## src/rtl/jogador_pkg.sv

```systemverilog
// Shared state encoding and default timing for the memory-game auto-player.
package jogador_pkg;

  typedef enum logic [2:0] {
    OCIOSO     = 3'd0,
    ESPERA_LED = 3'd1,
    GRAVA      = 3'd2,
    LACUNA     = 3'd3,
    PRESSIONA  = 3'd4,
    SOLTA      = 3'd5,
    FIM        = 3'd6
  } estado_t;

  localparam int DEPTH_PADRAO    = 16;
  localparam int T_PRESS_PADRAO  = 10;
  localparam int T_SOLTA_PADRAO  = 10;
  localparam int IDLE_GAP_PADRAO = 1200;

  function automatic int maximo3(input int a, input int b, input int c);
    int m;
    m = (a > b) ? a : b;
    return (m > c) ? m : c;
  endfunction

endpackage

```

## src/rtl/jogador_automatico_if.sv

```systemverilog
// Game-side and control signals of the auto-player; slave is the player itself.
interface jogador_automatico_if;
  logic       habilita;
  logic [3:0] leds;
  logic       ganhou;
  logic       perdeu;
  logic       pronto;
  logic       erro_en;
  logic [3:0] erro_pos;
  logic [3:0] botoes;
  logic       ocupado;
  logic [4:0] rodadas;
  logic       erro_capacidade;
  logic [2:0] db_estado;

  modport master (
    output habilita, leds, ganhou, perdeu, pronto, erro_en, erro_pos,
    input  botoes, ocupado, rodadas, erro_capacidade, db_estado
  );

  modport slave (
    input  habilita, leds, ganhou, perdeu, pronto, erro_en, erro_pos,
    output botoes, ocupado, rodadas, erro_capacidade, db_estado
  );
endinterface

```

## src/rtl/temporizador_jogador.sv

```systemverilog
// Loadable down-counter; fim is high while the count sits at zero (it never wraps).
module temporizador_jogador #(
  parameter int W = 11
) (
  input  logic         clock,
  input  logic         reset,
  input  logic         carga,
  input  logic         conta,
  input  logic [W-1:0] valor,
  output logic         fim
);
  logic [W-1:0] cnt;

  always_ff @(posedge clock) begin
    if (!reset) begin
      cnt <= '0;
    end else if (carga) begin
      cnt <= valor;
    end else if (conta && (cnt != '0)) begin
      cnt <= cnt - W'(1);
    end
  end

  assign fim = (cnt == '0);
endmodule

```

## src/rtl/jogador_automatico.sv

```systemverilog
// Auto-player for the memory game: records the colours shown on leds and replays
// them on botoes, optionally corrupting one press to force a loss.
module jogador_automatico
  import jogador_pkg::*;
#(
  parameter int DEPTH    = DEPTH_PADRAO,
  parameter int T_PRESS  = T_PRESS_PADRAO,
  parameter int T_SOLTA  = T_SOLTA_PADRAO,
  parameter int IDLE_GAP = IDLE_GAP_PADRAO
) (
  input logic clock,
  input logic reset,
  jogador_automatico_if.slave bus
);
  localparam int PW = $clog2(DEPTH);
  localparam int CW = $clog2(DEPTH + 1);
  localparam int TW = $clog2(maximo3(T_PRESS, T_SOLTA, IDLE_GAP));

  estado_t       estado, prox_estado;
  logic [3:0]    leds_q, leds_ant;
  logic [3:0]    mem [DEPTH];
  logic [CW-1:0] contagem;
  logic [PW-1:0] ponteiro;
  logic [4:0]    rodadas;
  logic          erro_capacidade;
  logic          evento, parada, cheio, ultimo;
  logic          grava, inicia, avanca, fecha;
  logic          tmr_carga, tmr_conta, tmr_fim;
  logic [TW-1:0] tmr_valor;
  logic [3:0]    tecla;

  assign evento = (leds_q != 4'd0) && (leds_ant == 4'd0);
  assign parada = bus.ganhou | bus.perdeu | bus.pronto;
  assign cheio  = (contagem == CW'(DEPTH));
  assign ultimo = (CW'(ponteiro) == (contagem - CW'(1)));

  // One timer serves the display gap, the press hold and the release time;
  // it is reloaded on every edge that enters a timed state.
  assign tmr_conta = (estado == LACUNA) || (estado == PRESSIONA) || (estado == SOLTA);

  temporizador_jogador #(.W(TW)) u_tempo (
    .clock (clock),
    .reset (reset),
    .carga (tmr_carga),
    .conta (tmr_conta),
    .valor (tmr_valor),
    .fim   (tmr_fim)
  );

  always_comb begin
    prox_estado = estado;
    grava       = 1'b0;
    inicia      = 1'b0;
    avanca      = 1'b0;
    fecha       = 1'b0;
    tmr_carga   = 1'b0;
    tmr_valor   = '0;
    unique case (estado)
      OCIOSO:     if (bus.habilita) prox_estado = ESPERA_LED;
      ESPERA_LED: if (evento) begin
        grava       = 1'b1;
        prox_estado = GRAVA;
      end
      GRAVA: if (leds_q == 4'd0) begin
        prox_estado = LACUNA;
        tmr_carga   = 1'b1;
        tmr_valor   = TW'(IDLE_GAP - 1);
      end
      LACUNA: begin
        if (evento) begin
          grava       = 1'b1;
          prox_estado = GRAVA;
        end else if (tmr_fim) begin
          if (contagem != '0) begin
            prox_estado = PRESSIONA;
            inicia      = 1'b1;
            tmr_carga   = 1'b1;
            tmr_valor   = TW'(T_PRESS - 1);
          end else begin
            prox_estado = ESPERA_LED;
          end
        end
      end
      PRESSIONA: if (tmr_fim) begin
        prox_estado = SOLTA;
        tmr_carga   = 1'b1;
        tmr_valor   = TW'(T_SOLTA - 1);
      end
      SOLTA: if (tmr_fim) begin
        if (ultimo) begin
          fecha       = 1'b1;
          prox_estado = ESPERA_LED;
        end else begin
          avanca      = 1'b1;
          prox_estado = PRESSIONA;
          tmr_carga   = 1'b1;
          tmr_valor   = TW'(T_PRESS - 1);
        end
      end
      FIM:     begin end
      default: prox_estado = OCIOSO;
    endcase
    // Disable beats the stop inputs, which beat any normal transition and its side effects.
    if (!bus.habilita || parada) begin
      prox_estado = bus.habilita ? FIM : OCIOSO;
      grava       = 1'b0;
      inicia      = 1'b0;
      avanca      = 1'b0;
      fecha       = 1'b0;
      tmr_carga   = 1'b0;
    end
  end

  always_ff @(posedge clock) begin
    if (!reset) begin
      estado          <= OCIOSO;
      leds_q          <= 4'd0;
      leds_ant        <= 4'd0;
      contagem        <= '0;
      ponteiro        <= '0;
      rodadas         <= 5'd0;
      erro_capacidade <= 1'b0;
    end else begin
      estado   <= prox_estado;
      leds_q   <= bus.leds;
      leds_ant <= leds_q;
      if (estado == OCIOSO) begin
        contagem <= '0;
        ponteiro <= '0;
      end
      if (grava) begin
        if (cheio) erro_capacidade <= 1'b1;
        else       contagem <= contagem + CW'(1);
      end
      if (inicia) ponteiro <= '0;
      if (avanca) ponteiro <= ponteiro + PW'(1);
      if (fecha) begin
        contagem <= '0;
        if (rodadas != 5'd31) rodadas <= rodadas + 5'd1;
      end
    end
  end

  always_ff @(posedge clock) begin
    if (reset && grava && !cheio) mem[contagem[PW-1:0]] <= leds_q;
  end

  always_comb begin
    tecla = 4'd0;
    if (estado == PRESSIONA) begin
      tecla = mem[ponteiro];
      if (bus.erro_en && (CW'(bus.erro_pos) == CW'(ponteiro)))
        tecla = {mem[ponteiro][2:0], mem[ponteiro][3]};
    end
  end

  assign bus.botoes          = tecla;
  assign bus.ocupado         = (estado != OCIOSO) && (estado != FIM);
  assign bus.rodadas         = rodadas;
  assign bus.erro_capacidade = erro_capacidade;
  assign bus.db_estado       = estado;
endmodule

```

## src/flat_wrapper.sv

```systemverilog
// flat-port wrapper written by rule: the top's interface ports become plain ports
module jogador_automatico_flat import jogador_pkg::*;
#(
  parameter int DEPTH    = DEPTH_PADRAO,
  parameter int T_PRESS  = T_PRESS_PADRAO,
  parameter int T_SOLTA  = T_SOLTA_PADRAO,
  parameter int IDLE_GAP = IDLE_GAP_PADRAO
)
  (clock, reset, bus_habilita, bus_leds, bus_ganhou, bus_perdeu, bus_pronto, bus_erro_en, bus_erro_pos, bus_botoes, bus_ocupado, bus_rodadas, bus_erro_capacidade, bus_db_estado);
  jogador_automatico_if bus_i ();
  input logic clock;
  input logic reset;
  input wire logic [$bits(bus_i.habilita)-1:0] bus_habilita;
  input wire logic [$bits(bus_i.leds)-1:0] bus_leds;
  input wire logic [$bits(bus_i.ganhou)-1:0] bus_ganhou;
  input wire logic [$bits(bus_i.perdeu)-1:0] bus_perdeu;
  input wire logic [$bits(bus_i.pronto)-1:0] bus_pronto;
  input wire logic [$bits(bus_i.erro_en)-1:0] bus_erro_en;
  input wire logic [$bits(bus_i.erro_pos)-1:0] bus_erro_pos;
  output wire logic [$bits(bus_i.botoes)-1:0] bus_botoes;
  output wire logic [$bits(bus_i.ocupado)-1:0] bus_ocupado;
  output wire logic [$bits(bus_i.rodadas)-1:0] bus_rodadas;
  output wire logic [$bits(bus_i.erro_capacidade)-1:0] bus_erro_capacidade;
  output wire logic [$bits(bus_i.db_estado)-1:0] bus_db_estado;
  assign bus_i.habilita = bus_habilita;
  assign bus_i.leds = bus_leds;
  assign bus_i.ganhou = bus_ganhou;
  assign bus_i.perdeu = bus_perdeu;
  assign bus_i.pronto = bus_pronto;
  assign bus_i.erro_en = bus_erro_en;
  assign bus_i.erro_pos = bus_erro_pos;
  assign bus_botoes = bus_i.botoes;
  assign bus_ocupado = bus_i.ocupado;
  assign bus_rodadas = bus_i.rodadas;
  assign bus_erro_capacidade = bus_i.erro_capacidade;
  assign bus_db_estado = bus_i.db_estado;
  jogador_automatico #(.DEPTH(DEPTH), .T_PRESS(T_PRESS), .T_SOLTA(T_SOLTA), .IDLE_GAP(IDLE_GAP)) u_core (.clock(clock), .reset(reset), .bus(bus_i));
endmodule
```

## config.mk

```make
export PLATFORM = asap7
export DESIGN_NAME = jogador_automatico_flat
export DESIGN_NICKNAME = d
export VERILOG_FILES = /design/src/rtl/jogador_pkg.sv /design/src/rtl/jogador_automatico_if.sv /design/src/rtl/temporizador_jogador.sv /design/src/rtl/jogador_automatico.sv /design/src/flat_wrapper.sv
export SDC_FILE = /design/constraint.sdc
export NUM_CORES = 1
export LEC_CHECK = 0
export BUFFER_PORTS_ARGS = -buffer_cell BUFx2_ASAP7_75t_R
export CAP_MARGIN = 20
export CORE_MARGIN = 1
export CORE_UTILIZATION = 62
export CORNER = BC
export CTS_CLUSTER_DIAMETER = 8
export DETAILED_ROUTE_END_ITERATION = 6
export GPL_TIMING_DRIVEN = 0
export PLACE_DENSITY_LB_ADDON = 0.3
export SLEW_MARGIN = 20
export SYNTH_ARGS = -nofsm -noshare
export SYNTH_HDL_FRONTEND = slang
export SYNTH_SLANG_ARGS = --single-unit
export TNS_END_PERCENT = 5
```

## constraint.sdc

```tcl
# times in ps, capacitances in fF
create_clock -name clock -period 260 [get_ports clock]
set_input_delay 26 -clock clock [delete_from_list [all_inputs] [get_ports clock]]
set_output_delay 26 -clock clock [all_outputs]
set_load 1 [all_outputs]
```

==> flow_metrics.tcl, run 1 <==
set metrics [dict create \
    m2_length_um 640 \
    hp-class "input pin to register" \
    cp-end-kind "output pin" \
    seq_area_frac_synth_pct 36.1 \
    synth-seq-cells 105 \
    min_period_over_period_pct 112 \
    grt.total_usage_pct 10.9 \
    drive_above_1_share_pct 40.1 \
    grt_max_degree 15 \
    vdd_drop_max_uv 8680 \
    route.antenna.remaining_nets 0 \
    finalPower_mw 1.31 \
    hold_violations 0 \
    cpMaxStageDelayCell "DFFHQNx1" \
    violations "setup timing" \
    cp_common_cell "OA211x2" \
    routed-wl-m3_um 880 \
    status "complete, but fails checks" \
    startpoint_type "register" \
    overflow 0 \
    drv_slew 0 \
    wire_per_inst_um 2.03 \
    syn_area_um2 84.9 \
    cts_buffers 9 \
    grt_pass1_wl_mm 2.69 \
    nNetsFinal 751 \
    clkSlewWorstSetupHoldPaths_ps 22 \
    powerDensity_nw_per_um2 14200 \
    start_util_pct 62.7 \
    ys_async_sr_fraction_pct 0 \
    final-setup-viol-count 10 \
    p_leak_nw 69.8 \
    layout_commonest_cell "DFFHQNx1" \
    most-common-layout-cells "104 x DFFHQNx1, 102 x NAND2x1, 81 x OA21x2, 66 x INVx1, 62 x BUFx2" \
    crit_chain "BUFx6f > BUFx4f > OA211x2 > OR3x1 > OA211x2 > OR3x1 > OA211x2 > BUFx3" \
    chipHeight_um 13.7 \
    cts_buffer_depth 2 \
    crit_fanout 10 \
    setup_slack_ps -31.9 \
    synthFlopType "DFFHQNx1" \
    crit_arrival_ps 266 \
    die_w_um 13.7 \
    die-area_um2 188 \
    h-tree-depth 3 \
    portBuffers 28 \
    min_period_ps 292 \
    placedInstanceArea_um2 89.4 \
    syn2layout_area_growth_pct 8.68 \
    maxCapViolCount 0 \
    first_pass_iters 4 \
    core.rowCount 43 \
    syn-num-nets 701 \
    viasPerCell 7.51 \
    critical_path_class "register to output pin" \
    cts.sinks 105 \
    coreArea_um2 135 \
    m4_length_um 122 \
    rsz0062_at_grt "true" \
    maxSlewHeadroom_pct 82.0 \
    gp_congestion 0.575 \
    io_pins 29 \
    drtIter0Drc 149 \
    diodes 0 \
    cp.required_ps 234 \
    critical_path.max_stage_delay_ps 43 \
    dp_hpwl_mm 1.25 \
    worst_pin_slew_ps 57.7 \
    fin_tns_setup_ps -119 \
    finalInstanceArea_um2 92.2 \
    synth_cell_types 44 \
    netlist_instances 686 \
    via_count 6192 \
    clock_latency_ps 50 \
    synth_warnings 1 \
    post-route-drc-count 0 \
    avgSynthCellArea_um2 0.124 \
    finalWirelength_mm 1.68 \
    grt_pass1_vias 5709 \
    clock_skew_ps 3.57 \
    fmax_mhz 3430 \
    cts_root_buffer "BUFx4" \
    cts_tree "built" \
]
where the power goes:
group          switching, mW  leakage (nW)  internal [mW]  total, mW
clock network          0.189         0.989          0.116      0.306
registers             0.0275          16.0          0.648      0.676
logic                  0.157          52.8          0.170      0.328
total                  0.374          69.8          0.935       1.31
stage by stage:
step | instances | hold slack [ps] | util, % | setup slack, ps
global route | 825 | 5.92 | 68.1 | -39.6
finish | 825 | 6.85 | 68.1 | -31.9
floorplan | 686 | 28.2 | - | 9.08
detailed placement | 800 | 38.3 | 66.0 | -3.06
CTS | 825 | 5.79 | 68.0 | -32.2
global placement | 800 | 37.8 | 66.0 | -2.00
timing repair:
item	CTS	global route
setup buffers	3	0
endpoints found under the setup margin	5	25
hold buffers	8	0
hold endpoints to repair	4	0
gates resized for setup	17	5
pin swaps	8	3
worst paths after layout:
path / from / endpoint / slack [ps] / cells past startpoint
setup / recovery: register / bus_botoes[3] / -32 / 8
hold / removal: reset / u_core.bus.db_estado[0]$_SDFFE_PN0P_ / 7 / 3
setup reg to reg: u_core.contagem[3]$_SDFF_PP0_ / u_core.mem[2][0]$_DFFE_PP_ / -2 / 10
hold reg to reg: u_core.mem[0][2]$_DFFE_PP_ / u_core.mem[0][2]$_DFFE_PP_ / 39 / 1
kinds of logic (layout without fill, tap and decap cells):
group / Yosys count / after routing / synth area share (%)
buffers and inverters: 113 / 166 / 7.89
xor gates and xnor gates: 19 / 19 / 3.63
and+or+nand+nor: 270 / 270 / 30.1
AOI/OAI and AO/OA: 179 / 179 / 22.3
DFF: 105 / 105 / 36.1
worst max-delay path, delay by kind of cell, from the launching register on:
kind                   cells  cell delay, ps
AO/OA/AOI/OAI              3              77
flip-flops                 1              43
buffers and inverters      3              52
AND/OR/NAND/NOR            2              41
flip-flops by register name (all words and copies together) (netlist names), named ones only:
| register | flops |
|---|---|
| u_core.ponteiro | 4 |
| u_core.bus.erro_capacidade | 1 |
| u_core.bus.db_estado | 3 |
| u_core.bus.rodadas | 5 |
| u_core.leds_ant | 4 |
| u_core.contagem | 5 |
| u_core.leds_q | 4 |
| u_core.u_tempo.cnt | 11 |
| u_core.mem | 64 |
area by class of cell:
type                       count  area, um^2
timing repair buffer          39        3.05
multi-input combinational    468        47.6
clock buffer                  14        1.37
inverter                      68        3.00
tap                           86        2.51
buffer                        45        4.05
sequential                   105        30.6
fill                         696        43.2
cells in the mapped netlist, types with 2 or more instances:
| cell type | instances | area (um^2) |
|---|---|---|
| AND3x1 | 42 | 3.67 |
| BUFx6f | 4 | 0.583 |
| INVx1 | 67 | 2.93 |
| AND2x2 | 29 | 2.54 |
| AOI21x1 | 7 | 0.816 |
| BUFx3 | 6 | 0.525 |
| AO21x1 | 36 | 3.15 |
| AND5x1 | 7 | 0.816 |
| BUFx2 | 34 | 2.48 |
| NOR3x1 | 3 | 0.481 |
| AND4x1 | 13 | 1.33 |
| XNOR2x2 | 11 | 1.76 |
| OA211x2 | 41 | 4.78 |
| OR2x2 | 7 | 0.612 |
| OA21x2 | 81 | 8.27 |
| OR3x1 | 25 | 2.19 |
| NAND2x1 | 103 | 9.01 |
| OAI21x1 | 3 | 0.350 |
| NOR2x1 | 14 | 1.22 |
| XOR2x2 | 6 | 0.962 |
| OR4x1 | 6 | 0.612 |
| AND4x2 | 5 | 0.583 |
| AO32x1 | 4 | 0.467 |
| OR2x4 | 2 | 0.233 |
| DFFHQNx1 | 105 | 30.6 |
| XNOR2x1 | 2 | 0.350 |
| NAND3x1 | 6 | 0.962 |
per-layer routing:
layer | global-route usage, % | share of wire, % | up-vias
M7 | 0 | 0 | -
M6 | 0 | 0 | 0
M5 | 3.08 | 2.1 | 0
M4 | 2.06 | 7.3 | 41
M3 | 23.6 | 52 | 334
M2 | 23.7 | 38 | 3378
M1 | - | - | 2439
(Power assumes the default switching activity.)
==> run 2, diff against run 1 <==
- SYNTH_HIERARCHICAL: default -> 1
- SYNTH_MINIMUM_KEEP_SIZE: default -> 0
==> flow_metrics.tcl, run 2 <==
set metrics [dict create \
    route.antenna.remaining_nets 0 \
    status "complete, but fails checks" \
    m4_length_um 149 \
    grt_pass1_vias 5880 \
    post-route-drc-count 0 \
    dp_hpwl_mm 1.27 \
    portBuffers 28 \
    cts_buffers 9 \
    maxSlewHeadroom_pct 80.7 \
    yosysMostFrequentCell "DFFHQNx1" \
    routed-wl-m3_um 933 \
    clock_latency_ps 51 \
    synth-seq-cells 105 \
    topRoutingLayerUsed "M5" \
    wire_per_inst_um 1.98 \
    placedInstanceArea_um2 90.9 \
    fmax_mhz 3570 \
    dpl_worst_slack_ps -38.6 \
    powerDensity_nw_per_um2 13300 \
    cp.required_ps 234 \
    chipHeight_um 13.8 \
    seq_area_frac_synth_pct 35.6 \
    first_pass_iters 4 \
    yosysTopAreaCell "DFFHQNx1" \
    coreArea_um2 136 \
    die-area_um2 190 \
    synth_cell_types 48 \
    viasPerCell 7.52 \
    setup_slack_ps -20.3 \
    hold_violations 0 \
    drtIter0Drc 102 \
    most-common-layout-cells "104 x DFFHQNx1, 68 x INVx1, 68 x AND3x1, 61 x BUFx2, 60 x AO21x1" \
    io_pins 29 \
    nNetsFinal 775 \
    p_leak_nw 73.1 \
    die_w_um 13.8 \
    synth_warnings 34 \
    h-tree-depth 3 \
    layout_commonest_cell "DFFHQNx1" \
    synth_top_area_share_pct 35.6 \
    finalPower_mw 1.28 \
    final-setup-viol-count 23 \
    m2_length_um 579 \
    maxCapViolCount 0 \
    syn2layout_area_growth_pct 12.0 \
    violations "setup timing" \
    startpoint_type "register" \
    rsz0062_at_grt "true" \
    crit_arrival_ps 254 \
    hp-class "input pin to register" \
    cts_buffer_depth 2 \
    synthFlopType "DFFHQNx1" \
    syn_area_um2 85.9 \
    gp_congestion 0.544 \
    netlist_instances 694 \
    min_period_over_period_pct 108 \
    utilization_pct 70.7 \
    cts_tree "built" \
    grt_pass1_wl_mm 2.73 \
    drv_slew 0 \
    start_util_pct 63.1 \
    min_period_ps 280 \
    clock_skew_ps 4.09 \
    via_count 6401 \
    synth.area.top_cells "DFFHQNx1 36%, AND3x1 7.0%, AOI21x1 6.4%" \
    grt_max_degree 18 \
    core.rowCount 43 \
    avgSynthCellArea_um2 0.124 \
    diodes 0 \
    finalInstanceArea_um2 96.2 \
    drive_above_1_share_pct 34.5 \
    largest_reg_flops 64 \
    overflow 0 \
    grt.total_usage_pct 10.8 \
    crit_fanout 5 \
    finalWirelength_mm 1.68 \
    critical_path_class "register to output pin" \
    cp-end-kind "output pin" \
    vdd_drop_max_uv 7540 \
    cts_root_buffer "BUFx4" \
    ys_top_cells_by_count "105 x DFFHQNx1, 72 x INVx1, 69 x AND3x1, 60 x AO21x1, 57 x NAND2x1" \
    worst_pin_slew_ps 61.7 \
    clkSlewWorstSetupHoldPaths_ps 24 \
    ys_async_sr_fraction_pct 0 \
    cts.sinks 105 \
]
-- run 2: where the power goes --
| part | internal [mW] | switching [mW] |
|---|---|---|
| combinational | 0.0978 | 0.122 |
| clock | 0.208 | 0.214 |
| sequential | 0.622 | 0.0134 |
-- run 2: area by class of cell --
cell class | instances | area, um^2
Tie cell | 4 | 0.175
Tap cell | 86 | 2.51
Multi-Input combinational cell | 462 | 47.9
Clock buffer | 13 | 1.98
Buffer | 51 | 4.91
Fill cell | 674 | 39.8
Inverter | 75 | 3.47
Clock inverter | 3 | 0.496
Timing Repair Buffer | 52 | 4.16
Sequential cell | 105 | 30.6
-- run 2: path summary, 6_finish.rpt --
path	start	endpoint	slack, ps	depth (start not counted)
setup / recovery	register	bus_botoes[0]	-20	9
hold / removal	reset	u_core/bus.rodadas[4]$_SDFFE_PN0P_	5	4
setup reg to reg	u_core/u_tempo/cnt[5]$_SDFFE_PN0P_	u_core/u_tempo/cnt[3]$_SDFFE_PN0P_	-18	14
hold reg to reg	u_core/mem[1][2]$_DFFE_PP_	u_core/mem[1][2]$_DFFE_PP_	37	1
-- run 2: logic make-up after synthesis --
| family | count (synthesis) | synth area share, % |
|---|---|---|
| AO/OA/AOI/OAI | 207 | 26.1 |
| XOR/XNOR | 11 | 2.10 |
| buffers and inverters | 126 | 8.94 |
| flip-flops | 105 | 35.6 |
| other | 1 | 0.0509 |
| AND/OR/NAND/NOR | 244 | 27.2 |
-- run 2: critical path, cell delays in order, from the launching register on --
cell      delay (ps)
DFFHQNx1          50
BUFx6f            20
BUFx6f            15
NAND2x1            6
OA211x2           27
OR3x1             21
AND3x1            13
AO21x1            17
AO22x1            19
BUFx3             13
-- run 2: layer usage --
layer	vias up	track usage [%]
M7	-	0
M6	0	0
M5	0	1.82
M4	25	3.29
M3	349	24.5
M2	3499	22.5
M1	2528	-
-- run 2: per-stage QoR --
stage | TNS, ps | hold slack [ps] | cells
3_3_place_gp | -502 | 36.3 | 811
4_1_cts | -196 | 3.39 | 847
3_5_place_dp | -552 | 36.9 | 811
2_1_floorplan | -82.5 | 25.5 | 697
6_report | -215 | 4.58 | 851
5_1_grt | -395 | 2.98 | 851
-- run 2: what timing repair did --
item                                    4_1_cts  5_1_grt
cloned                                        0        2
setup buffers                                 9        2
resized for setup                            21       11
hold endpoints to repair                      6        0
hold buffers                                 11        0
endpoints found under the setup margin       32       32
pin swaps                                    15       23
==> run 3, diff against run 2 <==
==> constraint.sdc (replaced) <==
# times in ps, capacitances in fF
create_clock -name clock -period 260 [get_ports clock]
set_input_delay 39 -clock clock [delete_from_list [all_inputs] [get_ports clock]]
set_output_delay 39 -clock clock [all_outputs]
set_load 1 [all_outputs]
==> flow_metrics.tcl, run 3 (synthesized netlist as in run 2, its figures left out) <==
set metrics [dict create \
    clkPwrFrac_pct 33.1 \
    syn2layout_area_growth_pct 10.9 \
    worstRegToRegCells 14 \
    combPwrFrac_pct 16.9 \
    drv_slew 0 \
    p_leak_nw 72.2 \
    hold_violations 0 \
    route.antenna.remaining_nets 0 \
    cts_root_buffer "BUFx4" \
    viasPerCell 7.55 \
    io_pins 29 \
    cp_common_cell "BUFx6f" \
    cp_top_family "compound AO/OA/AOI/OAI gates" \
    final-setup-viol-count 20 \
    most-common-layout-cells "104 x DFFHQNx1, 68 x INVx1, 68 x AND3x1, 60 x AO21x1, 56 x NAND2x1" \
    crit_chain "BUFx6f > BUFx6f > NAND2x1 > OA211x2 > OR3x1 > AND3x1 > AO21x1 > AO22x1 > BUFx3" \
    holdPathEnd "u_core/bus.rodadas[4]$_SDFFE_PN0P_" \
    grt.total_usage_pct 10.7 \
    placedInstanceArea_um2 90.9 \
    utilization_pct 70.0 \
    drtIter0Drc 129 \
    powerDensity_nw_per_um2 13400 \
    p_sw_share_pct 27.4 \
    finalInstanceArea_um2 95.3 \
    die_w_um 13.8 \
    portBuffers 28 \
    startpoint_type "register" \
    largest_reg_flops 64 \
    drive_above_1_share_pct 33.5 \
    via_count 6338 \
    cp.required_ps 221 \
    hp-class "input pin to register" \
    h-tree-depth 3 \
    p_int_mw 0.924 \
    start_util_pct 63.1 \
    violations "setup timing" \
    r2r_end "u_core/u_tempo/cnt[3]$_SDFFE_PN0P_" \
    routed-wl-m3_um 916 \
    setup_slack_ps -32.9 \
    cp-end-kind "output pin" \
    wire_per_inst_um 1.98 \
    status "complete, but fails checks" \
    cts_tree "built" \
    cts_buffer_depth 2 \
    critical_path_class "register to output pin" \
    worstHoldStart "reset" \
    dp_hpwl_mm 1.27 \
    cpMaxStageDelayCell "DFFHQNx1" \
    m2_length_um 583 \
    clock_latency_ps 51 \
    cts.sinks 105 \
    grt_max_degree 18 \
    reg2reg_slack_ps -28 \
    overflow 0 \
    min_period_over_period_pct 113 \
    clkSlewWorstSetupHoldPaths_ps 24 \
    p_seq_share_pct 49.9 \
    p_sw_mw 0.349 \
    diodes 0 \
    gp_congestion 0.544 \
    critical_path.max_stage_delay_ps 50 \
    first_pass_iters 4 \
    crit_fanout 5 \
    chipHeight_um 13.8 \
    grt_pass1_vias 5821 \
    nNetsFinal 763 \
    die-area_um2 190 \
    rr_startpoint "u_core/u_tempo/cnt[5]$_SDFFE_PN0P_" \
    vdd_drop_max_uv 7520 \
    cts_buffers 9 \
    maxCapViolCount 0 \
    dpl_worst_slack_ps -38.6 \
    min_period_ps 293 \
    rsz0062_at_grt "true" \
    coreArea_um2 136 \
    hold_depth 3 \
    clock_skew_ps 4.21 \
    grt_pass1_wl_mm 2.70 \
    finalWirelength_mm 1.66 \
    worst_pin_slew_ps 62.5 \
    fmax_mhz 3410 \
    maxSlewHeadroom_pct 80.5 \
    crit_arrival_ps 254 \
    m4_length_um 142 \
    layout_commonest_cell "DFFHQNx1" \
    post-route-drc-count 0 \
    cp_num_buf_inv 3 \
    core.rowCount 43 \
]
[run 3: how the worst max path moves through the flow]
stage	from	to	slack [ps]	depth (start not counted)
finish	register	bus_botoes[0]	-33	9
global route	register	bus_botoes[3]	-40	9
CTS	register	bus_botoes[2]	-29	9
detailed placement	u_core/u_tempo/cnt[1]$_SDFFE_PN0P_	u_core/u_tempo/cnt[3]$_SDFFE_PN0P_	-39	12
global placement	u_core/u_tempo/cnt[1]$_SDFFE_PN0P_	u_core/u_tempo/cnt[3]$_SDFFE_PN0P_	-36	12
floorplan	u_core/u_tempo/cnt[0]$_SDFFE_PN0P_	u_core/u_tempo/cnt[3]$_SDFFE_PN0P_	-14	12
[run 3: area by class of cell]
cell class	instances	area (um^2)
Timing Repair Buffer	40	3.19
Clock inverter	3	0.496
Sequential cell	105	30.6
Fill cell	682	40.8
Tap cell	86	2.51
Multi-Input combinational cell	462	47.9
Clock buffer	13	1.98
Tie cell	4	0.175
Buffer	51	4.94
Inverter	75	3.47
[run 3: through the flow]
step	std cells	hold slack [ps]	power (mW)	TNS, ps
floorplan	697	35.2	0.830	-82.5
global placement	811	36.3	0.856	-502
detailed placement	811	36.9	0.860	-552
CTS	834	0.876	1.27	-237
global route	839	3.88	1.30	-437
finish	839	5.67	1.27	-279
[run 3: what timing repair did]
action                                  4_1_cts  5_1_grt
cloned                                        0        2
hold buffers                                  4        1
pin swaps                                    11       23
endpoints found under the hold margin         4        1
endpoints found under the setup margin       32       27
gates resized for setup                      22       11
setup buffers                                 3        2
[run 3: tightest hold or removal path, delay by kind of cell]
kind	cells	cell delay, ps
buffers and inverters	2	24
AOI/OAI and AO/OA	1	7
[run 3: power groups by stage]
stage,sequential (mW),combinational [mW],clock (mW)
4_1_cts,0.635,0.212,0.425
5_1_grt,0.637,0.222,0.440
3_5_place_dp,0.661,0.199,0
3_3_place_gp,0.660,0.196,0
6_report,0.635,0.216,0.422
2_1_floorplan,0.659,0.171,0
[run 3: per-layer routing]
metal | share of wire (%) | track usage, % | vias to the layer above
M1 | - | - | 2503
M2 | 35 | 22.3 | 3482
M3 | 55 | 24.2 | 325
M4 | 8.5 | 3.33 | 28
M5 | 1.3 | 1.82 | 0
M6 | 0 | 0 | 0
M7 | 0 | 0 | -
